[config.mk]
export PLATFORM = ihp-sg13g2
export DESIGN_NAME = uart_tx_buf
export DESIGN_NICKNAME = d
export VERILOG_FILES = /design/src/rtl/uart_tx_buf_pkg.sv /design/src/rtl/uart_sync_fifo.sv /design/src/rtl/uart_tx_buf.sv
export SDC_FILE = /design/constraint.sdc
export NUM_CORES = 1
export LEC_CHECK = 0
export ABC_AREA = 1
export CAP_MARGIN = 10
export CORE_UTILIZATION = 36
export CTS_CLUSTER_DIAMETER = 80
export DETAILED_ROUTE_END_ITERATION = 10
export DONT_BUFFER_PORTS = 1
export GPL_TIMING_DRIVEN = 0
export PLACE_DENSITY = 0.56
export REMOVE_ABC_BUFFERS = 1
export SYNTH_ARGS = -nofsm -noshare
export SYNTH_HDL_FRONTEND = slang
export SYNTH_SLANG_ARGS = --single-unit
[constraint.sdc]
create_clock -name clk_i -period 1.2 [get_ports clk_i]
set_input_delay 0.06 -clock clk_i [delete_from_list [all_inputs] [get_ports clk_i]]
set_output_delay 0.06 -clock clk_i [all_outputs]
set_load 0.01 [all_outputs]
[src/rtl/uart_tx_buf_pkg.sv]
// Shared definitions for the UART transmit buffer: byte width and launch FSM state encodings.
// Latency: none (types and constants only).
// Backpressure: not applicable.
package uart_tx_buf_pkg;

    // Native UART character width used as the default byte width.
    localparam int UART_DATA_WIDTH = 8;

    // Launch sequencer states (2-bit encoding).
    typedef enum logic [1:0] {
        TXB_IDLE   = 2'd0,
        TXB_LAUNCH = 2'd1,
        TXB_ARM    = 2'd2,
        TXB_DRAIN  = 2'd3
    } txb_state_e;

endpackage

[src/rtl/uart_sync_fifo.sv]
// Single-clock circular FIFO with registered occupancy, full/empty decode and sticky overflow.
// Latency: a push is visible at the head one cycle after acceptance; the head is read combinationally.
// Backpressure: pushes are dropped while full (and raise ovf_o); pops while empty are ignored.
//
// Ports:
//   clk_i, rst_n_i      clock, async active-low reset
//   push_i/push_dat_i   write strobe and data
//   pop_i/pop_dat_o     advance read pointer / current head entry
//   full_o, empty_o     decoded from the registered count
//   count_o             occupancy, one bit wider than the pointers
//   ovf_o, ovf_clr_i    sticky overflow flag and its clear
module uart_sync_fifo
    import uart_tx_buf_pkg::*;
#(
    parameter int DATA_WIDTH = UART_DATA_WIDTH,
    parameter int DEPTH_LOG2 = 4
) (
    input  logic                  clk_i,
    input  logic                  rst_n_i,
    input  logic                  push_i,
    input  logic [DATA_WIDTH-1:0] push_dat_i,
    input  logic                  pop_i,
    output logic [DATA_WIDTH-1:0] pop_dat_o,
    output logic                  full_o,
    output logic                  empty_o,
    output logic [DEPTH_LOG2:0]   count_o,
    output logic                  ovf_o,
    input  logic                  ovf_clr_i
);

    localparam int                DEPTH    = 1 << DEPTH_LOG2;
    localparam logic [DEPTH_LOG2:0] FULL_CNT = (DEPTH_LOG2 + 1)'(DEPTH);

    logic [DATA_WIDTH-1:0]   mem_q [DEPTH];
    logic [DEPTH_LOG2-1:0]   wr_ptr_q, wr_ptr_d;
    logic [DEPTH_LOG2-1:0]   rd_ptr_q, rd_ptr_d;
    logic [DEPTH_LOG2:0]     count_q, count_d;
    logic                    ovf_q, ovf_d;
    logic                    wr_en;
    logic                    rd_en;
    logic                    wr_drop;

    assign full_o    = (count_q == FULL_CNT);
    assign empty_o   = (count_q == '0);
    assign count_o   = count_q;
    assign ovf_o     = ovf_q;
    assign pop_dat_o = mem_q[rd_ptr_q];

    // Write acceptance depends only on the registered full flag, so a pop in
    // the same cycle does not make room for a write arriving while full.
    assign wr_en   = push_i & ~full_o;
    assign wr_drop = push_i &  full_o;
    assign rd_en   = pop_i  & ~empty_o;

    always_comb begin
        wr_ptr_d = wr_ptr_q;
        rd_ptr_d = rd_ptr_q;
        count_d  = count_q;
        ovf_d    = ovf_q;

        if (wr_en) begin
            wr_ptr_d = wr_ptr_q + DEPTH_LOG2'(1);
        end
        if (rd_en) begin
            rd_ptr_d = rd_ptr_q + DEPTH_LOG2'(1);
        end

        case ({wr_en, rd_en})
            2'b10:   count_d = count_q + (DEPTH_LOG2 + 1)'(1);
            2'b01:   count_d = count_q - (DEPTH_LOG2 + 1)'(1);
            default: count_d = count_q;
        endcase

        // A fresh overflow beats a clear arriving in the same cycle.
        if (wr_drop) begin
            ovf_d = 1'b1;
        end else if (ovf_clr_i) begin
            ovf_d = 1'b0;
        end
    end

    always_ff @(posedge clk_i or negedge rst_n_i) begin
        if (!rst_n_i) begin
            wr_ptr_q <= '0;
            rd_ptr_q <= '0;
            count_q  <= '0;
            ovf_q    <= 1'b0;
        end else begin
            wr_ptr_q <= wr_ptr_d;
            rd_ptr_q <= rd_ptr_d;
            count_q  <= count_d;
            ovf_q    <= ovf_d;
        end
    end

    // Storage is not reset; the pointers and count define which entries are live.
    always_ff @(posedge clk_i) begin
        if (wr_en) begin
            mem_q[wr_ptr_q] <= push_dat_i;
        end
    end

endmodule

[src/rtl/uart_tx_buf.sv]
// Byte buffer and launch sequencer feeding uart_tx one byte per busy handshake.
// Latency: byte accepted into an empty buffer at edge N launches (tx_o_v high) during N+1..N+2.
// Backpressure: bytes arriving while full are dropped and flagged on ovf_o; no launch while tx_busy_i=1.
//
// Ports:
//   clk_i, rst_n_i        clock, async active-low reset
//   rx_i, rx_i_v          byte in and write strobe
//   full_o, empty_o       buffer status
//   count_o               occupancy (DEPTH_LOG2+1 bits)
//   ovf_o, ovf_clr_i      sticky overflow flag and clear
//   tx_o, tx_o_v          byte and one-cycle launch pulse to uart_tx
//   tx_busy_i             uart_tx busy indication
module uart_tx_buf
    import uart_tx_buf_pkg::*;
#(
    parameter int DATA_WIDTH = UART_DATA_WIDTH,
    parameter int DEPTH_LOG2 = 4,
    parameter int BUSY_TO    = 4
) (
    input  logic                  clk_i,
    input  logic                  rst_n_i,
    input  logic [DATA_WIDTH-1:0] rx_i,
    input  logic                  rx_i_v,
    output logic                  full_o,
    output logic                  empty_o,
    output logic [DEPTH_LOG2:0]   count_o,
    output logic                  ovf_o,
    input  logic                  ovf_clr_i,
    output logic [DATA_WIDTH-1:0] tx_o,
    output logic                  tx_o_v,
    input  logic                  tx_busy_i
);

    localparam int            TW       = (BUSY_TO < 1) ? 1 : $clog2(BUSY_TO + 1);
    localparam logic [TW-1:0] TO_LIMIT = TW'(BUSY_TO);

    txb_state_e              state_q, state_d;
    logic [DATA_WIDTH-1:0]   tx_q, tx_d;
    logic                    tx_v_q, tx_v_d;
    logic [TW-1:0]           to_cnt_q, to_cnt_d;
    logic                    pop;
    logic [DATA_WIDTH-1:0]   head_dat;
    logic                    fifo_empty;

    uart_sync_fifo #(
        .DATA_WIDTH (DATA_WIDTH),
        .DEPTH_LOG2 (DEPTH_LOG2)
    ) u_fifo (
        .clk_i      (clk_i),
        .rst_n_i    (rst_n_i),
        .push_i     (rx_i_v),
        .push_dat_i (rx_i),
        .pop_i      (pop),
        .pop_dat_o  (head_dat),
        .full_o     (full_o),
        .empty_o    (fifo_empty),
        .count_o    (count_o),
        .ovf_o      (ovf_o),
        .ovf_clr_i  (ovf_clr_i)
    );

    assign empty_o = fifo_empty;
    assign tx_o    = tx_q;
    assign tx_o_v  = tx_v_q;

    always_comb begin
        state_d  = state_q;
        tx_d     = tx_q;
        to_cnt_d = to_cnt_q;
        pop      = 1'b0;

        case (state_q)
            TXB_IDLE: begin
                // uart_tx may still be busy here (e.g. it rose after a timeout);
                // hold off until it is free so we never launch over it.
                if (!fifo_empty && !tx_busy_i) begin
                    tx_d    = head_dat;
                    pop     = 1'b1;
                    state_d = TXB_LAUNCH;
                end
            end
            TXB_LAUNCH: begin
                to_cnt_d = '0;
                state_d  = TXB_ARM;
            end
            TXB_ARM: begin
                if (tx_busy_i) begin
                    state_d = TXB_DRAIN;
                end else begin
                    // No busy response within BUSY_TO cycles: assume the byte went
                    // out and move on rather than stall the queue.
                    to_cnt_d = to_cnt_q + TW'(1);
                    if ((to_cnt_q + TW'(1)) == TO_LIMIT) begin
                        state_d = TXB_IDLE;
                    end
                end
            end
            TXB_DRAIN: begin
                if (!tx_busy_i) begin
                    state_d = TXB_IDLE;
                end
            end
            default: begin
                state_d = TXB_IDLE;
            end
        endcase

        // Launch strobe is registered from the next state so it is a clean
        // flop output that is high exactly while the FSM sits in LAUNCH.
        tx_v_d = (state_d == TXB_LAUNCH);
    end

    always_ff @(posedge clk_i or negedge rst_n_i) begin
        if (!rst_n_i) begin
            state_q  <= TXB_IDLE;
            tx_q     <= '0;
            tx_v_q   <= 1'b0;
            to_cnt_q <= '0;
        end else begin
            state_q  <= state_d;
            tx_q     <= tx_d;
            tx_v_q   <= tx_v_d;
            to_cnt_q <= to_cnt_d;
        end
    end

endmodule

* Word-level counts from Yosys, hierarchy flattened
Memories as Yosys holds them, arrays and structs flattened. A register that Yosys moved wholly into a read port is not among the register bits. Cells that the tools add are included.
Operators by class: bitwise logic cells 5, multiplexer cells 14, equality and inequality tests 9, reductions and logical operators 11, add/sub/neg operators 5
Operators with widths (count):
- case mux 5 bit (2 select lines) | 1
- adder 4 x 1 -> 4 bit, second input constant | 2
- 2-to-1 mux 2 bit | 4
- case mux 2 bit (4 select lines) | 1
- == test 2 x 1 -> 1 bit, second input constant | 3
- == test 2 bit, second input constant | 3
- 2-to-1 mux 1 bit | 6
- case mux 3 bit (2 select lines) | 1
- nonzero test 2 bit | 3
- adder 5 x 1 -> 5 bit, second input constant | 1
- == test 5 bit, second input constant | 1
- zero test 5 bit | 1
- subtractor 5 x 1 -> 5 bit, second input constant | 1
- AND reduction 2 bit | 2
- adder 3 x 1 -> 3 bit, second input constant | 1
- bitwise AND 1 bit | 3
- == test 3 bit, second input constant | 1
- zero test 1 bit | 3
- 2-to-1 mux 3 bit | 1
- zero test 2 bit | 1
- != test 2 bit, second input constant | 1
- inverter 1 bit | 2
- logical AND 1 bit | 1
Storage, ports and cells: input port bits 13, register bits 20, word-level logic and storage cells 52, memories 1, bits in writable memories 128
Memory list:
- u_fifo.mem_q | words 16, bits a word 8, rd ports 1, clocked after Yosys merged registers in 1, write ports 1, line uart_sync_fifo.sv:34 | logic [DATA_WIDTH-1:0] mem_q [DEPTH];

* Depth between registers and ports, before layout
Gate-level depths: netlist of run 1.
depth in word-level cells 8, gate-level depth with buffers 14

* By module
Synthesis of run 1 repeated with hierarchy kept, for this count alone.
Unflattened totals: cell total of the unflattened synthesis 817, area total of the unflattened synthesis 13400.7 um2
By module, submodules not included:
- uart_sync_fifo | area an instance 12266.7 um2, cells each 751, times used 1, sequential area each 6956.4 um2
- uart_tx_buf | area an instance 1134.0 um2, cells each 66, times used 1, sequential area each 685.8 um2

* Worst setup path before layout of run 1
Ideal clock, no wire load.
path type register to register, start register u_fifo.count_q[0] (netlist: u_fifo.count_o[0]), end register u_fifo.count_q[4] (netlist: u_fifo.count_o[4]), cell stages (with the launch flop) 12, data arrival time 1047 ps, setup time 127 ps, slack 26 ps, path through dfrbpq_1 > nor2_2 > nand2_2 > nor2b_2 > nor2b_2 > buf_8 > nand2_2 > nand2_2 > a21oi_2 > nor2_1 > o21ai_1 > xnor2_1
On the way: cells in the longest elaborated chain, start to end 8, elaborated cells between the ends (all ways) 16
RTL lines:
- from (decl) | line uart_sync_fifo.sv:37 | logic [DEPTH_LOG2:0] count_q, count_d;
- from (signal assigned) | line uart_sync_fifo.sv:91 | count_q <= count_d;
- zero test 5 bit * | line uart_sync_fifo.sv:44 | assign empty_o = (count_q == '0);
- via empty_o | line uart_tx_buf.sv:25 | output logic empty_o,
- zero test 1 bit * | line uart_tx_buf.sv:76 | if (!fifo_empty && !tx_busy_i) begin
- logical AND 1 bit * | line uart_tx_buf.sv:76
- 2-to-1 mux 1 bit * | line uart_tx_buf.sv:76
- 2-to-1 mux 1 bit * | line uart_tx_buf.sv:72 | case (state_q)
- via pop | line uart_tx_buf.sv:41 | logic pop;
- bitwise AND 1 bit * | line uart_sync_fifo.sv:53 | assign rd_en = pop_i & ~empty_o;
- == test 2 x 1 -> 1 bit or == test 2 bit (tied branches) | line uart_sync_fifo.sv:68 | case ({wr_en, rd_en})
- case mux 5 bit (2 select lines) or nonzero test 2 bit (tied branches)
The timed path passes the listed nets; every way through them passes the cells marked *. A chain may end at the register's enable or synchronous reset.

* Worst setup path after layout of run 1
start register u_fifo.count_q[3] (netlist: u_fifo.count_o[3]), end memory u_fifo.mem_q[2][4] in the netlist's numbering
On the way: cells in the longest elaborated chain, start to end 5
RTL lines:
- == test 5 bit | line uart_sync_fifo.sv:43 | assign full_o = (count_q == FULL_CNT);
- inverter 1 bit | line uart_sync_fifo.sv:51 | assign wr_en = push_i & ~full_o;
- bitwise AND 1 bit | line uart_sync_fifo.sv:51
- 2-to-1 mux 1 bit | line uart_sync_fifo.sv:98 | if (wr_en) begin
- 2-to-1 mux 1 bit (implied by the code) | line uart_sync_fifo.sv:99 | mem_q[wr_ptr_q] <= push_dat_i;
- to (decl) | line uart_sync_fifo.sv:34
No other way between the ends.

==> results of run 1 <==
[kinds of logic (layout without fill, tap and decap cells)]
logic type / after synthesis / after routing / share of synthesized area (%)
xor gates and xnor gates: 9 / 9 / 0.9802
and+or+nand+nor: 249 / 249 / 14.95
other: 1 / 128 / 0.05445
buffers and inverters: 116 / 284 / 7.828
DFF: 156 / 156 / 57.34
AOI/OAI and AO/OA: 265 / 265 / 18.85
[per-layer routing]
layer   vias up  global-route usage [%]  part of all wire [%]
Metal1     3267                       -                     -
Metal2     2940                   20.25                    52
Metal3      137                   13.48                    44
Metal4        0                  0.2368                   3.8
Metal5        -                       0                     0
[layout make-up]
cell class | instances | area (um2)
Timing Repair Buffer | 172 | 3304
Inverter | 59 | 377.4
Sequential cell | 156 | 7657
Tie cell | 128 | 929.0
Clock inverter | 4 | 21.77
Fill cell | 1925 | 17150
Multi-Input combinational cell | 523 | 5345
Clock buffer | 49 | 1504
[worst max-delay path, stage by stage, from the launching register on]
cell	delay [ps]
sg13g2_dfrbpq_2	210
sg13g2_nor2_2	90
sg13g2_nand3_1	160
sg13g2_nand2_2	90
sg13g2_buf_8	100
sg13g2_inv_8	20
sg13g2_nand3_1	40
sg13g2_buf_4	120
sg13g2_buf_1	90
sg13g2_nor2b_2	50
sg13g2_buf_8	90
sg13g2_buf_16	80
sg13g2_nor2_2	50
sg13g2_a21oi_2	30
[power by group through the flow]
stage | Sequential (W) | Combinational (W) | Clock [W]
final | 0.0117 | 0.00761 | 0.00579
after global routing | 0.0118 | 0.00831 | 0.00605
after CTS | 0.0116 | 0.00674 | 0.00580
after detailed placement | 0.0114 | 0.00502 | 0
after global placement | 0.0117 | 0.00424 | 0
after floorplan | 0.0113 | 0.00311 | 0
[sequential cells by signal, indices dropped and copies added, names as in the netlist]
register	cells
u_fifo.ovf_o	1
state_q	2
tx_o	8
u_fifo.wr_ptr_q	4
u_fifo.count_o	5
u_fifo.rd_ptr_q	4
to_cnt_q	3
tx_o_v	1
u_fifo.mem_q	128
[stage by stage]
| step | TNS (ps) | util, % | std cells | setup WS [ps] |
|---|---|---|---|---|
| 6_report | -12000 | 52.74 | 1091 | -158.7 |
| 5_1_grt | -26260 | 52.74 | 1091 | -260.3 |
| 4_1_cts | -5341 | 49.81 | 1075 | -92.55 |
| 3_5_place_dp | -50630 | 39.04 | 952 | -950.5 |
| 3_3_place_gp | -62630 | 37.32 | 866 | -1445 |
| 2_1_floorplan | -10750 | - | 866 | -425.7 |
[worst max-delay path by stage]
| stage | depth (start not counted) | to | slack (ps) |
|---|---|---|---|
| after CTS | 12 | u_fifo.mem_q[14][4] | -90 |
| after global placement | 6 | tx_o[1] | -1450 |
| after detailed placement | 12 | tx_o[6] | -950 |
| final | 13 | u_fifo.mem_q[2][4] | -160 |
| after floorplan | 7 | tx_o[4] | -430 |
| after global routing | 11 | u_fifo.mem_q[11][2] | -260 |
[placed cells by master, fill, tap and decap left out, drive strengths merged, types with 3 or more instances in the layout]
cell type / Yosys / routed
dlygate4sd3: 0 / 13
tiehi: 1 / 128
a22oi: 19 / 19
a21oi: 130 / 130
nor2: 103 / 103
nor3: 3 / 3
dfrbpq: 156 / 156
xnor2: 8 / 8
o21ai: 103 / 103
inv: 59 / 63
a221oi: 6 / 6
nand2: 92 / 92
nor2b: 12 / 12
nand3: 37 / 37
a21o: 7 / 7
buf: 57 / 208
[what timing repair did]
| item | in CTS | in global routing |
|---|---|---|
| gates resized for setup | 275 | 138 |
| hold buffers | 11 | 2 |
| setup buffers | 70 | 13 |
| pin swaps | 36 | 33 |
| endpoints found under the setup margin | 146 | 145 |
| endpoints found under the hold margin | 62 | 2 |
| cloned | 0 | 0 |
==> tab_implementation.tex, run 1 <==
\begin{tabular}{lr}
\hline
Metric & Value \\
\hline
\multicolumn{2}{l}{\textbf{STA}} \\
\quad Max-fanout violation count & 1 \\
\quad Worst hold margin & 29.10 ps \\
\quad Transition at the pin with the smallest max-transition slack & 380.4 ps \\
\quad Highest Clock Rate & 0.7360 GHz \\
\quad Crit share post-route & 113.2\% \\
\quad Unrepaired setup endpoints after global routing & yes \\
\quad Minimum clock period & 1359 ps \\
\quad Count of final setup violators & 141 \\
\quad Final number of max-transition violations & 0 \\
\quad PnR worst setup slack & -158.7 ps \\
\quad Final Hold Vio Count & 0 \\
\quad Relative slew margins & 84.83\% \\
\quad Final Skew & 6.888 ps \\
\multicolumn{2}{l}{\textbf{Drt}} \\
\quad Routed length on Metal3 & 14.26 mm \\
\quad Antenna Nets Post-Route & 0 \\
\quad Post-Route WL & 32.56 mm \\
\quad Wire length on Metal2 & 17.04 mm \\
\quad Metal4 Routed Length & 1.251 mm \\
\quad Initial detailed-routing violation count & 331 \\
\quad Total vias in the final route & 6344 \\
\quad \# DRC & 0 \\
\quad First-pass detailed-route iteration total & 4 \\
\quad Post-DR wirelength/cell & 29.84 um \\
\quad DR vias/cell & 5.815 \\
\multicolumn{2}{l}{\textbf{Finish}} \\
\quad Number of nets in the layout & 1102 \\
\quad Fraction of final layout cells with drive strength greater than 1 & 32.36\% \\
\quad N\_diodes & 0 \\
\quad Post-layout instance area & 0.01914 mm2 \\
\quad Signed area change from the synthesized netlist to the final layout & 43.59\% \\
\multicolumn{2}{l}{\textbf{Worst setup path}} \\
\quad Crit Path Max Fanout & 8 \\
\quad Worst setup SP type & flop \\
\quad Minimum setup slack among reg-to-reg paths & -160 ps \\
\quad R2R Path End & u\_fifo.mem\_q[2][4] \\
\quad Critical Path Sink Type & flop \\
\quad Critical path origin & u\_fifo.count\_o[3] \\
\quad Worst reg2reg path depth & 13 \\
\quad Critical path type & reg -> reg \\
\quad CP required & 1450 ps \\
\quad Arrival time at the worst endpoint & 1610 ps \\
\quad Critical register-to-register path startpoint & u\_fifo.count\_o[3] \\
\multicolumn{2}{l}{\textbf{Floorplan}} \\
\quad I/O pin count & 30 \\
\quad Vertical extent of the die & 227.4 um \\
\quad Std-Cell Rows & 50 \\
\quad DIE AREA & 0.05172 mm2 \\
\quad Die Width & 227.4 um \\
\quad Initial cell density of the core & 36.73\% \\
\quad N\_taps & 0 \\
\quad Std-Cell Core Area & 0.03629 mm2 \\
\multicolumn{2}{l}{\textbf{Power and ir drop}} \\
\quad Clk network pwr share & 23.1\% \\
\quad Power density cells & 1309 mW/mm2 \\
\quad Overall power after layout & 0.02505 W \\
\quad Internal power summed over all cells & 0.01816 W \\
\quad P\_leak & 1262 nW \\
\quad Switching power of the nets & 0.006889 W \\
\quad Peak supply drop & 21.20 mV \\
\quad Net switching fraction of the power & 27.50\% \\
\quad Relative contribution of combinational cells to total power & 30.4\% \\
\quad Part of the power in registers & 46.5\% \\
\multicolumn{2}{l}{\textbf{Synthesis}} \\
\quad Number of warnings printed during yosys synthesis & 1 \\
\quad Share of synthesized area occupied by flip-flops and latches & 57.34\% \\
\quad Post-synthesis average cell area & 16.74 um2 \\
\quad Number of distinct library cell variants in the gate-level netlist after synthesis & 26 \\
\quad Cell count after synthesis & 796 \\
\quad Top cells by count, synth & 156 x sg13g2\_dfrbpq\_1, 127 x sg13g2\_a21oi\_1, 103 x sg13g2\_o21ai\_1, 92 x sg13g2\_nor2\_1, 81 x sg13g2\_nand2\_1 \\
\quad Top-count cell post-synth & sg13g2\_dfrbpq\_1 \\
\quad Post-synthesis cell area & 0.01333 mm2 \\
\quad Synth Flop Type & sg13g2\_dfrbpq\_1 \\
\quad Area fraction of the dominant cell type after synthesis & 57.34\% \\
\quad Flip-flop and latch count after synthesis & 156 \\
\quad Yosys top cell by area & sg13g2\_dfrbpq\_1 \\
\quad Main area contributors after synthesis & sg13g2\_dfrbpq\_1 57\%, sg13g2\_a21oi\_1 8.6\%, sg13g2\_o21ai\_1 7.0\%, sg13g2\_nor2\_1 5.0\%, sg13g2\_nand2\_1 4.4\% \\
\multicolumn{2}{l}{\textbf{Clocking}} \\
\quad Total clock buffers created by CTS & 49 \\
\quad Number of levels in the clock H-tree & 5 \\
\quad Buffer depth of the longest clock path & 3 \\
\quad CTS tree & built \\
\quad \# clock sinks & 156 \\
\quad Clock slew seen by the registers of the worst setup and hold paths & 30 ps \\
\quad Clock tree root buffer cell & sg13g2\_buf\_8 \\
\quad Clock network latency to the later pin of the worst-skew pair & 380 ps \\
\multicolumn{2}{l}{\textbf{Place}} \\
\quad Post-DP HPWL & 21.64 mm \\
\quad Buffers added on ports & 0 \\
\quad GPL Wtd Cong & 0.4472 \\
\quad Cell area after placement & 0.01417 mm2 \\
\multicolumn{2}{l}{\textbf{GRT}} \\
\quad Total global routing track utilization & 8.321\% \\
\quad Wire length of the first global-routing pass & 47.17 mm \\
\quad Global route total overflow & 0 \\
\quad Initial antenna violation count & 0 \\
\quad Largest net degree at the start of global routing & 29 \\
\quad Vias in the first global route & 6299 \\
\multicolumn{2}{l}{\textbf{Flow run}} \\
\quad Total of max-cap violations & 0 \\
\multicolumn{2}{l}{\textbf{Hold path}} \\
\quad Hold worst-path end & u\_fifo.mem\_q[2][2] \\
\quad Startpoint of the most critical hold path & rx\_i[2] \\
\quad WHS Path Cells & 3 \\
\quad Hold Path Class & in -> reg \\
\multicolumn{2}{l}{\textbf{Outcome}} \\
\quad Result of the run & finished, violations left \\
\quad Failing checks & fanout limit, setup timing \\
\hline
\end{tabular}
(Power assumes the default switching activity.)
==> run 2: changes to the inputs <==
--- a/config.mk
+++ b/config.mk
@@ -7,6 +7,7 @@
 export LEC_CHECK = 0
 export ABC_AREA = 1
 export CAP_MARGIN = 10
+export CORE_ASPECT_RATIO = 1.1
 export CORE_UTILIZATION = 36
 export CTS_CLUSTER_DIAMETER = 80
 export DETAILED_ROUTE_END_ITERATION = 10
==> constraint.sdc (replaced) <==
create_clock -name clk_i -period 1.6 [get_ports clk_i]
set_input_delay 0.08 -clock clk_i [delete_from_list [all_inputs] [get_ports clk_i]]
set_output_delay 0.08 -clock clk_i [all_outputs]
set_load 0.01 [all_outputs]
==> run 2 against run 1 <==
The run ends with fanout limit unresolved. Worst hold slack lost 14 ps. Core utilization down 8.7 points. Clock-buffer cell count is the same. Total power down 33%. Routed wire length shrank 14%. Worst setup slack improved by 270 ps. Critical path depth is 3 lower. Sequential power fell by 27%. Via count shrank 5.1%. Non-clock buffer count decreased by 65. Critical path type unchanged.
==> tab_implementation.tex, run 2 (synthesized netlist as in run 1, its figures left out) <==
\begin{tabular}{lr}
\hline
Metric & Value \\
\hline
\multicolumn{2}{l}{\textbf{Floorplan}} \\
\quad Std-Cell Core Area & 0.03664 mm2 \\
\quad Initial cell density of the core & 36.38\% \\
\quad DIE AREA & 0.05173 mm2 \\
\quad Vertical extent of the die & 236.8 um \\
\quad I/O pin count & 30 \\
\quad Std-Cell Rows & 53 \\
\quad Die Width & 218.5 um \\
\quad N\_taps & 0 \\
\multicolumn{2}{l}{\textbf{GRT}} \\
\quad Largest net degree at the start of global routing & 29 \\
\quad Initial antenna violation count & 0 \\
\quad Global route total overflow & 0 \\
\quad Vias in the first global route & 5842 \\
\quad Total global routing track utilization & 7.359\% \\
\quad Wire length of the first global-routing pass & 41.88 mm \\
\multicolumn{2}{l}{\textbf{Clocking}} \\
\quad Number of levels in the clock H-tree & 5 \\
\quad \# clock sinks & 156 \\
\quad Clock network latency to the later pin of the worst-skew pair & 370 ps \\
\quad CTS tree & built \\
\quad Total clock buffers created by CTS & 49 \\
\quad Clock slew seen by the registers of the worst setup and hold paths & 30 ps \\
\quad Clock tree root buffer cell & sg13g2\_buf\_8 \\
\quad Buffer depth of the longest clock path & 3 \\
\multicolumn{2}{l}{\textbf{STA}} \\
\quad Count of final setup violators & 0 \\
\quad PnR worst setup slack & 111.2 ps \\
\quad Final Skew & 6.174 ps \\
\quad Max-fanout violation count & 1 \\
\quad Highest Clock Rate & 0.6717 GHz \\
\quad Final number of max-transition violations & 0 \\
\quad Final Hold Vio Count & 0 \\
\quad Transition at the pin with the smallest max-transition slack & 404.7 ps \\
\quad Crit share post-route & 93.05\% \\
\quad Minimum clock period & 1489 ps \\
\quad Relative slew margins & 83.86\% \\
\multicolumn{2}{l}{\textbf{Finish}} \\
\quad N\_diodes & 0 \\
\quad Fraction of final layout cells with drive strength greater than 1 & 12.28\% \\
\quad Signed area change from the synthesized netlist to the final layout & 21.09\% \\
\quad Max reg flops & 128 \\
\quad Most frequent cells in the layout & 152 x sg13g2\_dfrbpq\_1, 128 x sg13g2\_tiehi, 126 x sg13g2\_a21oi\_1, 103 x sg13g2\_o21ai\_1, 92 x sg13g2\_nor2\_1 \\
\quad Biggest register & u\_fifo.mem\_q \\
\quad Most common cell after layout, fill and taps aside & sg13g2\_dfrbpq\_1 \\
\quad Number of nets in the layout & 1037 \\
\multicolumn{2}{l}{\textbf{Worst setup path}} \\
\quad R2R Path End & tx\_o[0] \\
\quad Minimum setup slack among reg-to-reg paths & 110 ps \\
\quad Critical path type & reg -> reg \\
\quad Critical path origin & u\_fifo.rd\_ptr\_q[0] \\
\quad Worst setup path end & tx\_o[0] \\
\quad Critical register-to-register path startpoint & u\_fifo.rd\_ptr\_q[0] \\
\quad Crit Path Max Fanout & 8 \\
\quad Worst setup SP type & flop \\
\quad CP required & 1850 ps \\
\quad Arrival time at the worst endpoint & 1740 ps \\
\quad Worst reg2reg path depth & 10 \\
\quad Critical Path Sink Type & flop \\
\multicolumn{2}{l}{\textbf{Drt}} \\
\quad DR vias/cell & 5.869 \\
\quad \# DRC & 0 \\
\quad Initial detailed-routing violation count & 309 \\
\quad Metal4 Routed Length & 694 um \\
\quad Wire length on Metal2 & 15.33 mm \\
\quad Post-DR wirelength/cell & 27.38 um \\
\quad Top metal layer carrying routed signals & Metal5 \\
\quad Routed length on Metal3 & 12.06 mm \\
\quad Total vias in the final route & 6022 \\
\quad First-pass detailed-route iteration total & 4 \\
\quad Post-Route WL & 28.09 mm \\
\quad Antenna Nets Post-Route & 0 \\
\multicolumn{2}{l}{\textbf{Place}} \\
\quad Post-DP HPWL & 20.45 mm \\
\quad GPL Wtd Cong & 0.4506 \\
\quad Buffers added on ports & 0 \\
\quad Setup slack at placement & -403.7 ps \\
\multicolumn{2}{l}{\textbf{Power and ir drop}} \\
\quad Power density cells & 1038 mW/mm2 \\
\quad Overall power after layout & 0.01675 W \\
\quad Peak supply drop & 20.22 mV \\
\quad P\_leak & 1361 nW \\
\multicolumn{2}{l}{\textbf{Flow run}} \\
\quad Total of max-cap violations & 0 \\
\multicolumn{2}{l}{\textbf{Outcome}} \\
\quad Result of the run & finished, violations left \\
\quad Failing checks & fanout limit \\
\multicolumn{2}{l}{\textbf{Hold path}} \\
\quad Hold Path Class & in -> reg \\
\hline
\end{tabular}
## run 2: cell count changes in the layout (fill, tap and decap cells not counted), moves of 32 or more
cell	previous run	this run
sg13g2_a21oi_1	67	126
sg13g2_a21oi_2	63	4
sg13g2_nor2_2	79	11
sg13g2_buf_8	71	34
sg13g2_buf_16	48	16
sg13g2_nor2_1	24	92
## run 2: how the worst min path moves through the flow
stage | startpoint | end | slack [ps] | cells past startpoint
2_1_floorplan | ovf_clr_i | u_fifo.ovf_o | 160 | 1
3_5_place_dp | ovf_clr_i | u_fifo.ovf_o | 170 | 1
6_report | rx_i[5] | u_fifo.mem_q[15][5] | 10 | 3
3_3_place_gp | ovf_clr_i | u_fifo.ovf_o | 170 | 1
5_1_grt | rx_i[5] | u_fifo.mem_q[15][5] | 20 | 3
4_1_cts | rx_i[1] | u_fifo.mem_q[15][1] | 6 | 3
## run 2: layer usage
metal	GRT usage, %	up-vias
Metal1	-	3128
Metal4	0	2
Metal5	0	-
Metal2	19.20	2806
Metal3	11.17	86
## run 2: timing repair
| item | 4_1_cts | 5_1_grt |
|---|---|---|
| hold buffers | 13 | 0 |
| hold endpoints to repair | 61 | 0 |
| setup endpoints to repair | 48 | 76 |
| setup buffers | 1 | 5 |
| resized for setup | 27 | 30 |
| pin swaps | 1 | 8 |
## run 2: report_power, final
group          switching, W  internal (W)
Clock               0.00135       0.00297
Sequential         0.000686       0.00788
Combinational       0.00237       0.00149
Total               0.00441        0.0123
## run 2: cell type report
class	instances	area, um2
Clock buffer	49	1504
Fill cell	2275	20500
Inverter	59	335.7
Clock inverter	4	21.77
Multi-Input combinational cell	523	4648
Sequential cell	156	7650
Tie cell	128	929.0
Timing Repair Buffer	107	1051
## run 2: worst max-delay path, stage by stage, from the launching register on
cell and delay, ps:
sg13g2_dfrbpq_1 240, sg13g2_buf_8 120, sg13g2_buf_4 110, sg13g2_inv_1 30
sg13g2_buf_1 120, sg13g2_buf_4 130, sg13g2_o21ai_1 230, sg13g2_nand3_1 140
sg13g2_nand3_1 60, sg13g2_a21oi_1 80, sg13g2_a21o_1 110
## run 2: metrics by stage
step           setup TNS [ps]  util (%)  instance area (um2)  std cells  hold slack [ps]
3_3_place_gp           -18240     36.96                13540        866            172.4
2_1_floorplan          -110.6         -                13540        866            161.0
5_1_grt                -2.309     44.05                16140       1026            15.75
4_1_cts                -20.53     43.54                15950       1016            6.367
3_5_place_dp            -5040     38.67                14170        952            173.2
6_report                    0     44.05                16140       1026            14.60
